==> src/rtl/kv_update_writer.sv <==
// kv_update_writer: write-side buffer for the combinational key/value store.
// It accepts update requests over a valid/ready handshake and queues them in a
// small FIFO. A repeat write to a key that is already queued overwrites that
// entry's value in place. Entries drain at most one per cycle onto a
// registered update strobe.
//
// Ports:
//   clk, reset                         clock, asynchronous active-high reset
//   in_valid/in_ready/in_key/in_value  request handshake
//   hold                               suppress draining this cycle
//   flush                              synchronous discard of queue and output strobe
//   update_valid/update_key/update_value  registered write port to the store
//   pending                            number of queued entries (excludes output reg)
//   empty                              nothing queued and no strobe in flight
module kv_update_writer #(
    parameter int unsigned KEY_WIDTH = 32,
    parameter int unsigned VAL_WIDTH = 32,
    parameter int unsigned DEPTH     = 4
) (
    input  logic                         clk,
    input  logic                         reset,
    input  logic                         in_valid,
    output logic                         in_ready,
    input  logic [KEY_WIDTH-1:0]         in_key,
    input  logic [VAL_WIDTH-1:0]         in_value,
    input  logic                         hold,
    input  logic                         flush,
    output logic                         update_valid,
    output logic [KEY_WIDTH-1:0]         update_key,
    output logic [VAL_WIDTH-1:0]         update_value,
    output logic [$clog2(DEPTH+1)-1:0]   pending,
    output logic                         empty
);

    localparam int unsigned PTR_W = (DEPTH > 1) ? $clog2(DEPTH) : 1;
    localparam int unsigned CNT_W = $clog2(DEPTH + 1);

    if (KEY_WIDTH == 0) begin : g_bad_key_width
        $fatal(1, "kv_update_writer: KEY_WIDTH must be > 0");
    end
    if (VAL_WIDTH == 0) begin : g_bad_val_width
        $fatal(1, "kv_update_writer: VAL_WIDTH must be > 0");
    end
    if ((DEPTH < 2) || ((DEPTH & (DEPTH - 1)) != 0)) begin : g_bad_depth
        $fatal(1, "kv_update_writer: DEPTH must be a power of two >= 2");
    end

    logic [KEY_WIDTH-1:0] key_mem [DEPTH];
    logic [VAL_WIDTH-1:0] val_mem [DEPTH];
    logic [DEPTH-1:0]     entry_valid;
    logic [PTR_W-1:0]     head;
    logic [PTR_W-1:0]     tail;
    logic [CNT_W-1:0]     count;

    logic             pop;
    logic             accept;
    logic             match_hit;
    logic [PTR_W-1:0] match_idx;
    logic             push;
    logic             coalesce;

    assign in_ready = (count < CNT_W'(DEPTH));
    assign pending  = count;
    assign empty    = (count == '0) && !update_valid;

    always_comb begin
        pop       = (count != '0) && !hold;
        accept    = in_valid && in_ready;
        match_hit = 1'b0;
        match_idx = '0;
        // The head leaving on this edge is not a coalesce target; a matching
        // request becomes a fresh entry so the popped value goes out unchanged.
        for (int i = 0; i < int'(DEPTH); i++) begin
            if (entry_valid[i] && (key_mem[i] == in_key)
                && !(pop && (PTR_W'(i) == head))) begin
                match_hit = 1'b1;
                match_idx = PTR_W'(i);
            end
        end
        push     = accept && !match_hit && !flush;
        coalesce = accept && match_hit && !flush;
    end

    always_ff @(posedge clk or posedge reset) begin
        if (reset) begin
            head         <= '0;
            tail         <= '0;
            count        <= '0;
            entry_valid  <= '0;
            update_valid <= 1'b0;
            update_key   <= '0;
            update_value <= '0;
        end else if (flush) begin
            head         <= '0;
            tail         <= '0;
            count        <= '0;
            entry_valid  <= '0;
            update_valid <= 1'b0;
        end else begin
            update_valid <= pop;
            if (pop) begin
                update_key        <= key_mem[head];
                update_value      <= val_mem[head];
                entry_valid[head] <= 1'b0;
                head              <= head + PTR_W'(1);
            end
            if (push) begin
                entry_valid[tail] <= 1'b1;
                tail              <= tail + PTR_W'(1);
            end
            if (push && !pop) begin
                count <= count + CNT_W'(1);
            end else if (pop && !push) begin
                count <= count - CNT_W'(1);
            end
        end
    end

    // Entry payload storage is deliberately left unreset.
    always_ff @(posedge clk) begin
        if (push) begin
            key_mem[tail] <= in_key;
            val_mem[tail] <= in_value;
        end
        if (coalesce) begin
            val_mem[match_idx] <= in_value;
        end
    end

endmodule

==> config.mk <==
export PLATFORM = asap7
export DESIGN_NAME = kv_update_writer
export DESIGN_NICKNAME = d
export VERILOG_FILES = /design/src/rtl/kv_update_writer.sv
export SDC_FILE = /design/constraint.sdc
export NUM_CORES = 1
export LEC_CHECK = 0
export BUFFER_PORTS_ARGS = -buffer_cell BUFx2_ASAP7_75t_R
export CAP_MARGIN = 40
export CORE_MARGIN = 1
export CORE_UTILIZATION = 62
export CORNER = TC
export CTS_CLUSTER_DIAMETER = 10
export DETAILED_ROUTE_END_ITERATION = 6
export PLACE_DENSITY = 0.83
export SYNTH_ARGS = -nofsm -noshare
export SYNTH_HDL_FRONTEND = slang
export SYNTH_SLANG_ARGS = --single-unit
==> constraint.sdc <==
# times in ps, capacitances in fF
create_clock -name clk -period 1252 [get_ports clk]
set_clock_uncertainty 15 [all_clocks]
set_input_delay 62.6 -clock clk [delete_from_list [all_inputs] [get_ports clk]]
set_output_delay 62.6 -clock clk [all_outputs]
set_load 2 [all_outputs]
* Word level (Yosys, flattened, before mapping) *
Memory sizes are Yosys's and may differ from the RTL's. A register that Yosys moved wholly into a read port is not among the register bits.
Cells that the tools add are included.

operators by class
  $lt $le $gt $ge = 5
  reductions and logical operators = 41
  bitwise operators = 4
  mux-type cells = 30
  add/sub/neg operators = 4
  equality and inequality tests = 7

operators by type and width
  cell                                                  number
  equality test 32 bit                                  4
  2-to-1 mux 32 bit                                     1
  OR reduction 32 bit                                   1
  logical AND 1 bit                                     23
  2-to-1 mux 4 bit                                      4
  2-to-1 mux 2 bit                                      7
  2-to-1 mux 1 bit                                      13
  logical NOT 1 bit                                     10
  2-to-1 mux 3 bit                                      3
  < comparator 2 x 3 -> 1 bit (second input constant)   2
  nonzero test 3 bit                                    2
  adder 2 x 1 -> 2 bit (second input constant)          2
  bitwise AND 4 bit                                     1
  demux 1 bit (select 2 bit)                            2
  equality test 2 bit (first input constant)            2
  >= comparator 2 x 1 -> 1 bit (second input constant)  2
  NOT 4 bit                                             1
  bitwise OR 4 bit                                      1
  nonzero test 2 bit                                    2
  adder 3 x 1 -> 3 bit (second input constant)          1
  logical NOT 3 bit                                     1
  < comparator 3 bit (second input constant)            1
  subtractor 3 x 1 -> 3 bit (second input constant)     1
  equality test 1 x 2 -> 1 bit (first input constant)   1
  3 further kinds                                       3

word-level totals
  bits of input ports = 69
  output and inout port bits = 70
  memories kept = 2
  RAM bits = 256
  register bits = 12

memory list
  name     words  bits a word  read ports  clocked after memory_dff  wr ports  line  text
  key_mem  4      32           5           1                         1         48    logic [KEY_WIDTH-1:0] key_mem [DEPTH];
  val_mem  4      32           1           1                         1         49    logic [VAL_WIDTH-1:0] val_mem [DEPTH];

* Depth between registers and ports, before layout *
Gate-level depths: netlist of run 1.

  depth after elaboration = 17
  gate-level depth with buffers = 12
  gate-level depth less buffers = 11

* Least setup slack after synthesis of run 1 *
No wires, ideal clock.

  path kind = input-to-reg
  start = input in_key[22]
  end = register count[2], in the netlist pending[2]
  path buffers = 1
  arrival = 420.6 ps
  setup slack = 797.0 ps
  stages = 12
  data required time = 1217.7 ps
  cells stage by stage = BUFx4f > XNOR2x2 > OR4x1 > OR4x1 > OR5x1 > AND4x2 > AND3x1 > INVx1 > FAx1 > NAND2x1 > OA211x2 > OA31x2

on the way
  cells in the longest elaborated chain, start to end = 13

ends and longest elaborated chain
  item                                                           line      text
  start, declared                                                24        input logic [KEY_WIDTH-1:0] in_key,
  equality test 32 bit                                           74        if (entry_valid[i] && (key_mem[i] == in_key)
  logical AND 1 bit                                              74
  logical AND 1 bit                                              75        && !(pop && (PTR_W'(i) == head))) begin
  2-to-1 mux 1 bit (3 in a row)                                  74
  2-to-1 mux 1 bit (*)                                           74
  logical NOT 1 bit (*)                                          80        push = accept && !match_hit && !flush;
  logical AND 1 bit (*) (2 in a row)                             80
  logical AND 1 bit / logical NOT 1 bit (equally long branches)  111, 113
  2-to-1 mux 3 bit / logical AND 1 bit (equally long branches)   111, 113
  2-to-1 mux 3 bit / nonzero test 3 bit (equally long branches)  --
  end signal, assigned                                           112       count <= count + CNT_W'(1);
  end signal, assigned                                           114       count <= count - CNT_W'(1);
  end, declared                                                  53        logic [CNT_W-1:0] count;

Mark *: on every way between the ends. The rest lies on a longest branch, timed or not.
A chain may end at the register's enable or synchronous reset.

* Worst setup path in the final report of run 1 *
  start = register head[0]
  end = memory val_mem[0][27]

on the way
  cells in the longest elaborated chain, start to end = 14

ends and longest elaborated chain
  item                                                                      line      text
  start, declared                                                           51        logic [PTR_W-1:0] head;
  start signal, assigned                                                    105       head <= head + PTR_W'(1);
  logical NOT 2 bit                                                         75
  logical AND 1 bit                                                         75
  logical NOT 1 bit                                                         75
  logical AND 1 bit                                                         75
  2-to-1 mux 1 bit (4 in a row)                                             74
  logical AND 1 bit / logical NOT 1 bit (equally long branches)             81, 80
  logical AND 1 bit, on equally long branches                               81, 80
  2-to-1 mux 1 bit / logical AND 1 bit (equally long branches)              125, 80
  2-to-1 mux 1 bit, on equally long branches                                126, 121
  OR reduction 32 bit (no line) / 2-to-1 mux 1 bit (equally long branches)  --
  2-to-1 mux 2 bit (no line) / 2-to-1 mux 1 bit (equally long branches)     --
  end, declared                                                             49

Parallel ways exist; a longest one is shown, timed or not.

==> reports/qor.yml, run 1 <==
hold_violations: 0
wirelength_mm: 5.84
die-area_um2: 497
design_area_um2: 284
synthSimpleGateAreaFrac: 0.213
r2r-end: "val_mem[0][27]"
clock_path_buffers: 3
synth.largest_area_cell: "DFFHQNx1"
pin_count: 139
setup_violations: 0
final_common_cell: "BUFx2"
layout_common_cells: "301 x BUFx2, 270 x INVx1, 256 x DFFHQNx1, 171 x NAND2x1, 134 x AND3x1"
holdCritPathClass: "in2reg"
worstSetupStartpoint: "head[0]"
grt_max_degree: 106
n_antenna_cell: 0
route.detailed.drc: 0
syn_inst: 1976
multi_input_area_um2: 126
maxSlewHeadroom: 0.181
drv_slew: 0
wl_per_cell_um: 2.41
htreeDepth: 2
vias_per_cell: 7.65
route.vias.total: 18500
finalCritPeriodShare: 0.553
fmax_mhz: 1440
grt_pass1_wl_mm: 8.93
drt_iter0_drc: 489
start_kind: "flip-flop"
period_minus_slack_ps: 692
ant_nets: 0
initial_core_util: 0.631
die_h_um: 22.3
hpwl_mm: 3.90
drive_above_1_share: 0.403
grt_overflow_total: 0
clk_pin_slew_ps: 16
regArea_um2: 103
powerDensity_mw_per_mm2: 5720
cp.required_ps: 1331
track_usage: 0.138
die_x_um: 22.3
synth_compound_area_frac: 0.200
synth_area_um2: 255
syn-mean-instance-area_um2: 0.129
path_class: "reg2reg"
dpl-instance-area_um2: 261
leakage_nw: 233
crit_path_end: "val_mem[0][27]"
reg2reg_from: "head[0]"
synthXorXnorAreaFrac: 0.0775
synth_top_area_share: 0.292
end_kind: "flip-flop"
fin_tns_setup_ps: 0
synth-seq-cells: 332
maxCapViolations: 0
synthAdderAreaFrac: 0.000799
ir_worst_vdd_mv: 2.06
seq_area_frac_synth: 0.405
synth_cell_type_count: 44
rsz0062_at_grt: "false"
cts_tree: "done"
netlist_top_cells_area: "DFFHQNx1 29%, DFFASRHQNx1 11%, XNOR2x2 6.5%"
numCtsBuffers: 41
num_rows: 74
arrival_ps: 771
cts_root_buf: "BUFx4"
portBuffers: 138
fillers: 2044
area_growth_pct: 11.0
tightestPinTransition_ps: 262
status: "completed"
r2r_setup_slack_ps: 560
finalWeightedCongestion: 0.664
clock_sinks: 332
ys.warnings.count: 1
dr.pass1.iters: 4
path_max_fanout: 105
holdWs_ps: 6.05
grt_pass1_vias: 16900
coreArea_um2: 405
rr_worst_depth: 9
nNetsFinal: 2311
synth_comb_area_leader: "simple AND/OR/NAND/NOR gates"
clk-insertion-delay-late_ps: 104
synth_stat cells, drive strengths merged:
cell       count
AND4          10
OR4           47
AOI221         1
OR2           15
FA             1
AO31           1
AOI22          1
INV          274
BUF          159
OA211        133
NAND2        173
NAND3          1
OAI22          4
AO22           4
DFFHQN       256
AOI21          5
OR5           24
OAI21          2
AND2          39
AO21         229
AO211          2
NOR3           1
OA21         104
OR3           67
XNOR2        118
XOR2           4
OA31           1
NOR2          85
AND5           4
AND3         134
TIEHI          1
DFFASRHQN     76
worst min path at each step:
stage                         startpoint        endpoint  slack (ps)  cells past startpoint
after floorplan           val_mem[1][31]  val_mem[1][31]          48                      2
after global placement     val_mem[3][1]   val_mem[3][1]          50                      2
after detailed placement   val_mem[3][1]   val_mem[3][1]          50                      2
after CTS                   in_value[19]  val_mem[2][19]        0.06                      4
after global routing           in_key[1]   key_mem[2][1]           1                      3
final                          in_key[1]   key_mem[2][1]           6                      3
area by class of cell:
class / instances / share of cell area
clock buffers: 72 / 0.0373
clock inverters: 4 / 0.00118
inverters: 274 / 0.0425
multi-input cells: 1210 / 0.443
flip-flops and latches: 332 / 0.365
well taps: 148 / 0.0152
tie cells: 76 / 0.0117
repair buffers: 306 / 0.0845
worst max-delay path: stages, from the launching register on:
cell	delay (ps)
DFFASRHQNx1	69
BUFx6f	50
INVx1	50
NOR2x1	34
AO21x1	35
OR5x1	67
AND3x1	35
NOR2x2	96
NAND2x1	142
AO21x2	58
cell families after synthesis:
logic type,count (synthesis)
fa+ha+maj,1
compound gates,487
other cells,1
simple gates,600
buf+inv,433
flops,332
xor+xnor,122
metal layers:
metal / wire length (µm) / global-route usage / vias to the layer above
M5: 242 / 0.0411 / 8
M4: 680 / 0.0354 / 211
M6: 3 / 0.000498 / 4
M1: - / - / 6991
M3: 2870 / 0.282 / 1372
M7: 14 / 0.00292 / -
M2: 2030 / 0.313 / 9936
flip-flops by register name, summed over array words and instances (netlist names):
name	flops
key_mem	128
entry_valid	4
update_key	32
val_mem	128
head	2
tail	2
pending	3
update_valid	1
update_value	32
what timing repair did:
item,CTS,global route
hold endpoints to repair,282,33
endpoints found under the setup margin,0,0
resized for setup,0,0
hold buffers,135,12
setup buffers,0,0
power breakdown:
part,total [mW],internal (mW),switching (mW)
Sequential,0.666,0.558,0.108
Clock,0.272,0.157,0.116
Combinational,0.684,0.374,0.309
Total,1.62,1.09,0.533
stage by stage:
stage,std cells,worst slack (ps),util,power [mW]
2_1_floorplan,2051,797,-,1.24
3_3_place_gp,2193,568,0.643,1.33
3_5_place_dp,2197,554,0.646,1.34
4_1_cts,2408,549,0.697,1.62
5_1_grt,2422,535,0.701,1.67
6_report,2422,560,0.701,1.62
No activity file was read; power rests on OpenSTA's default activity.
==> run 2, diff against run 1 <==
- CORE_UTILIZATION: 62 -> 61
- PLACE_DENSITY: 0.83 -> 0.82
- clock period: 1252 -> 640 ps (I/O delays scaled with it)
==> reports/qor.yml, run 2 (synthesis results as in run 1) <==
start_kind: "flip-flop"
initial_core_util: 0.618
m3_length_mm: 3.17
fillers: 1978
fmax_mhz: 1780
grt_pass1_wl_mm: 9.45
regArea_um2: 103
cts_resized: 0
path_class: "reg2reg"
top_regs: "key_mem (128), val_mem (128)"
cp.required_ps: 722
wl_per_cell_um: 2.41
hold_buffers: 286
m2Wirelength_mm: 2.07
path_max_fanout: 66
power_frac_comb: 0.429
die_x_um: 22.5
grt_max_degree: 217
clk_pin_slew_ps: 16
powerDensity_mw_per_mm2: 11000
track_usage: 0.145
tightestPinTransition_ps: 222
ir_worst_vdd_mv: 5.34
critPathSlowestCell: "DFFASRHQNx1"
drive_above_1_share: 0.443
die-area_um2: 505
maxCapViolations: 0
reg2reg_from: "head[1]"
rsz0062_at_grt: "false"
fin_util: 0.716
coreArea_um2: 413
num_rows: 75
place_ws_ps: 127
dr.pass1.iters: 4
final_common_cell: "BUFx2"
htreeDepth: 2
clk-insertion-delay-late_ps: 107
finalWeightedCongestion: 0.681
drv_slew: 0
worstHoldStart: "in_value[18]"
cpPeakStageDelay_ps: 85
ant_nets: 0
crit_top_cell: "BUFx3"
area_growth_pct: 15.9
status: "completed"
hpwl_mm: 3.83
power.total_mw: 3.26
portBuffers: 138
whs_endpoint: "val_mem[0][18]"
holdCritPathClass: "in2reg"
cts_tree: "done"
pin_count: 139
cts_root_buf: "BUFx4"
nNetsFinal: 2476
worstPathCellList: "BUFx3, INVx2, AO21x1, OR5x1, AND3x1, NOR2x2, BUFx6f, NAND2x1, BUFx3, AO21x2, BUFx2"
critical_path.top_delay_family: "buffers and inverters"
clock_sinks: 332
leakage_nw: 248
wl_m4_um: 812
numCtsBuffers: 41
wirelength_mm: 6.25
power.switching_mw: 1.07
finalCritPeriodShare: 0.877
grt_pass1_vias: 17700
arrival_ps: 644
maxSlewHeadroom: 0.307
p_sw_frac: 0.329
hold_violations: 0
cts_setup_buffers: 0
vias_per_cell: 7.62
power_frac_seq: 0.400
pwr-share-clk: 0.171
fin_tns_setup_ps: 0
intPower_mw: 2.19
setup_violations: 0
rr_worst_depth: 11
cp.buffers_inverters: 5
multi_input_area_um2: 126
layout_common_cells: "457 x BUFx2, 270 x INVx1, 256 x DFFHQNx1, 171 x NAND2x1, 134 x AND3x1"
route.detailed.drc: 0
hold_depth: 6
period_minus_slack_ps: 562
grt_overflow_total: 0
drt_iter0_drc: 500
n_antenna_cell: 0
route.vias.total: 19700
r2r-end: "val_mem[2][29]"
worst_slack_ps: 78.5
r2r_setup_slack_ps: 78
end_kind: "flip-flop"
die_h_um: 22.5
clock_path_buffers: 3
## run 2: power by group through the flow
stage / clock, mW / combinational, mW / sequential [mW]
detailed placement: 0 / 1.31 / 1.32
finish: 0.556 / 1.40 / 1.30
floorplan: 0 / 1.12 / 1.30
global route: 0.576 / 1.45 / 1.32
CTS: 0.555 / 1.37 / 1.30
global placement: 0 / 1.29 / 1.32
## run 2: worst register-to-register path: stages (launching register included)
cell         delay (ps)
DFFASRHQNx1          85
BUFx3                66
INVx2                20
AO21x1               35
OR5x1                71
AND3x1               36
NOR2x2               13
BUFx6f               37
NAND2x1              50
BUFx3                45
AO21x2               60
BUFx2                20
## run 2: per-layer routing
metal,part of all wire,vias to the layer above,GRT usage
M7,0,-,0
M6,0,0,0
M1,-,7318,-
M3,0.51,1583,0.311
M4,0.13,213,0.0328
M2,0.33,10600,0.330
M5,0.031,2,0.0311
## run 2: how the worst max path moves through the flow
stage | start | endpoint | slack, ps | depth (start not counted)
after floorplan | key_mem[0][20] | pending[2] | 192 | 11
after global placement | in_key[23] | val_mem[1][3] | 129 | 8
after detailed placement | in_key[23] | val_mem[1][4] | 127 | 8
after CTS | key_mem[2][15] | val_mem[2][15] | 106 | 11
after global routing | head[1] | val_mem[2][29] | 70 | 11
final | head[1] | val_mem[2][29] | 78 | 11
## run 2: area by class of cell
class / count / share of cell area
Inverter: 274 / 0.0407
Multi-Input combinational cell: 1210 / 0.424
Timing Repair Buffer: 471 / 0.121
Tap cell: 150 / 0.0148
Sequential cell: 332 / 0.349
Clock buffer: 72 / 0.0373
Clock inverter: 4 / 0.00113
Tie cell: 76 / 0.0112
## run 2: through the flow
stage	hold slack, ps	instances	cell area (µm²)
floorplan	35.5	2051	259
global placement	41.3	2202	261
detailed placement	41.7	2203	261
CTS	0.223	2565	294
global route	0.284	2589	296
finish	3.56	2589	296
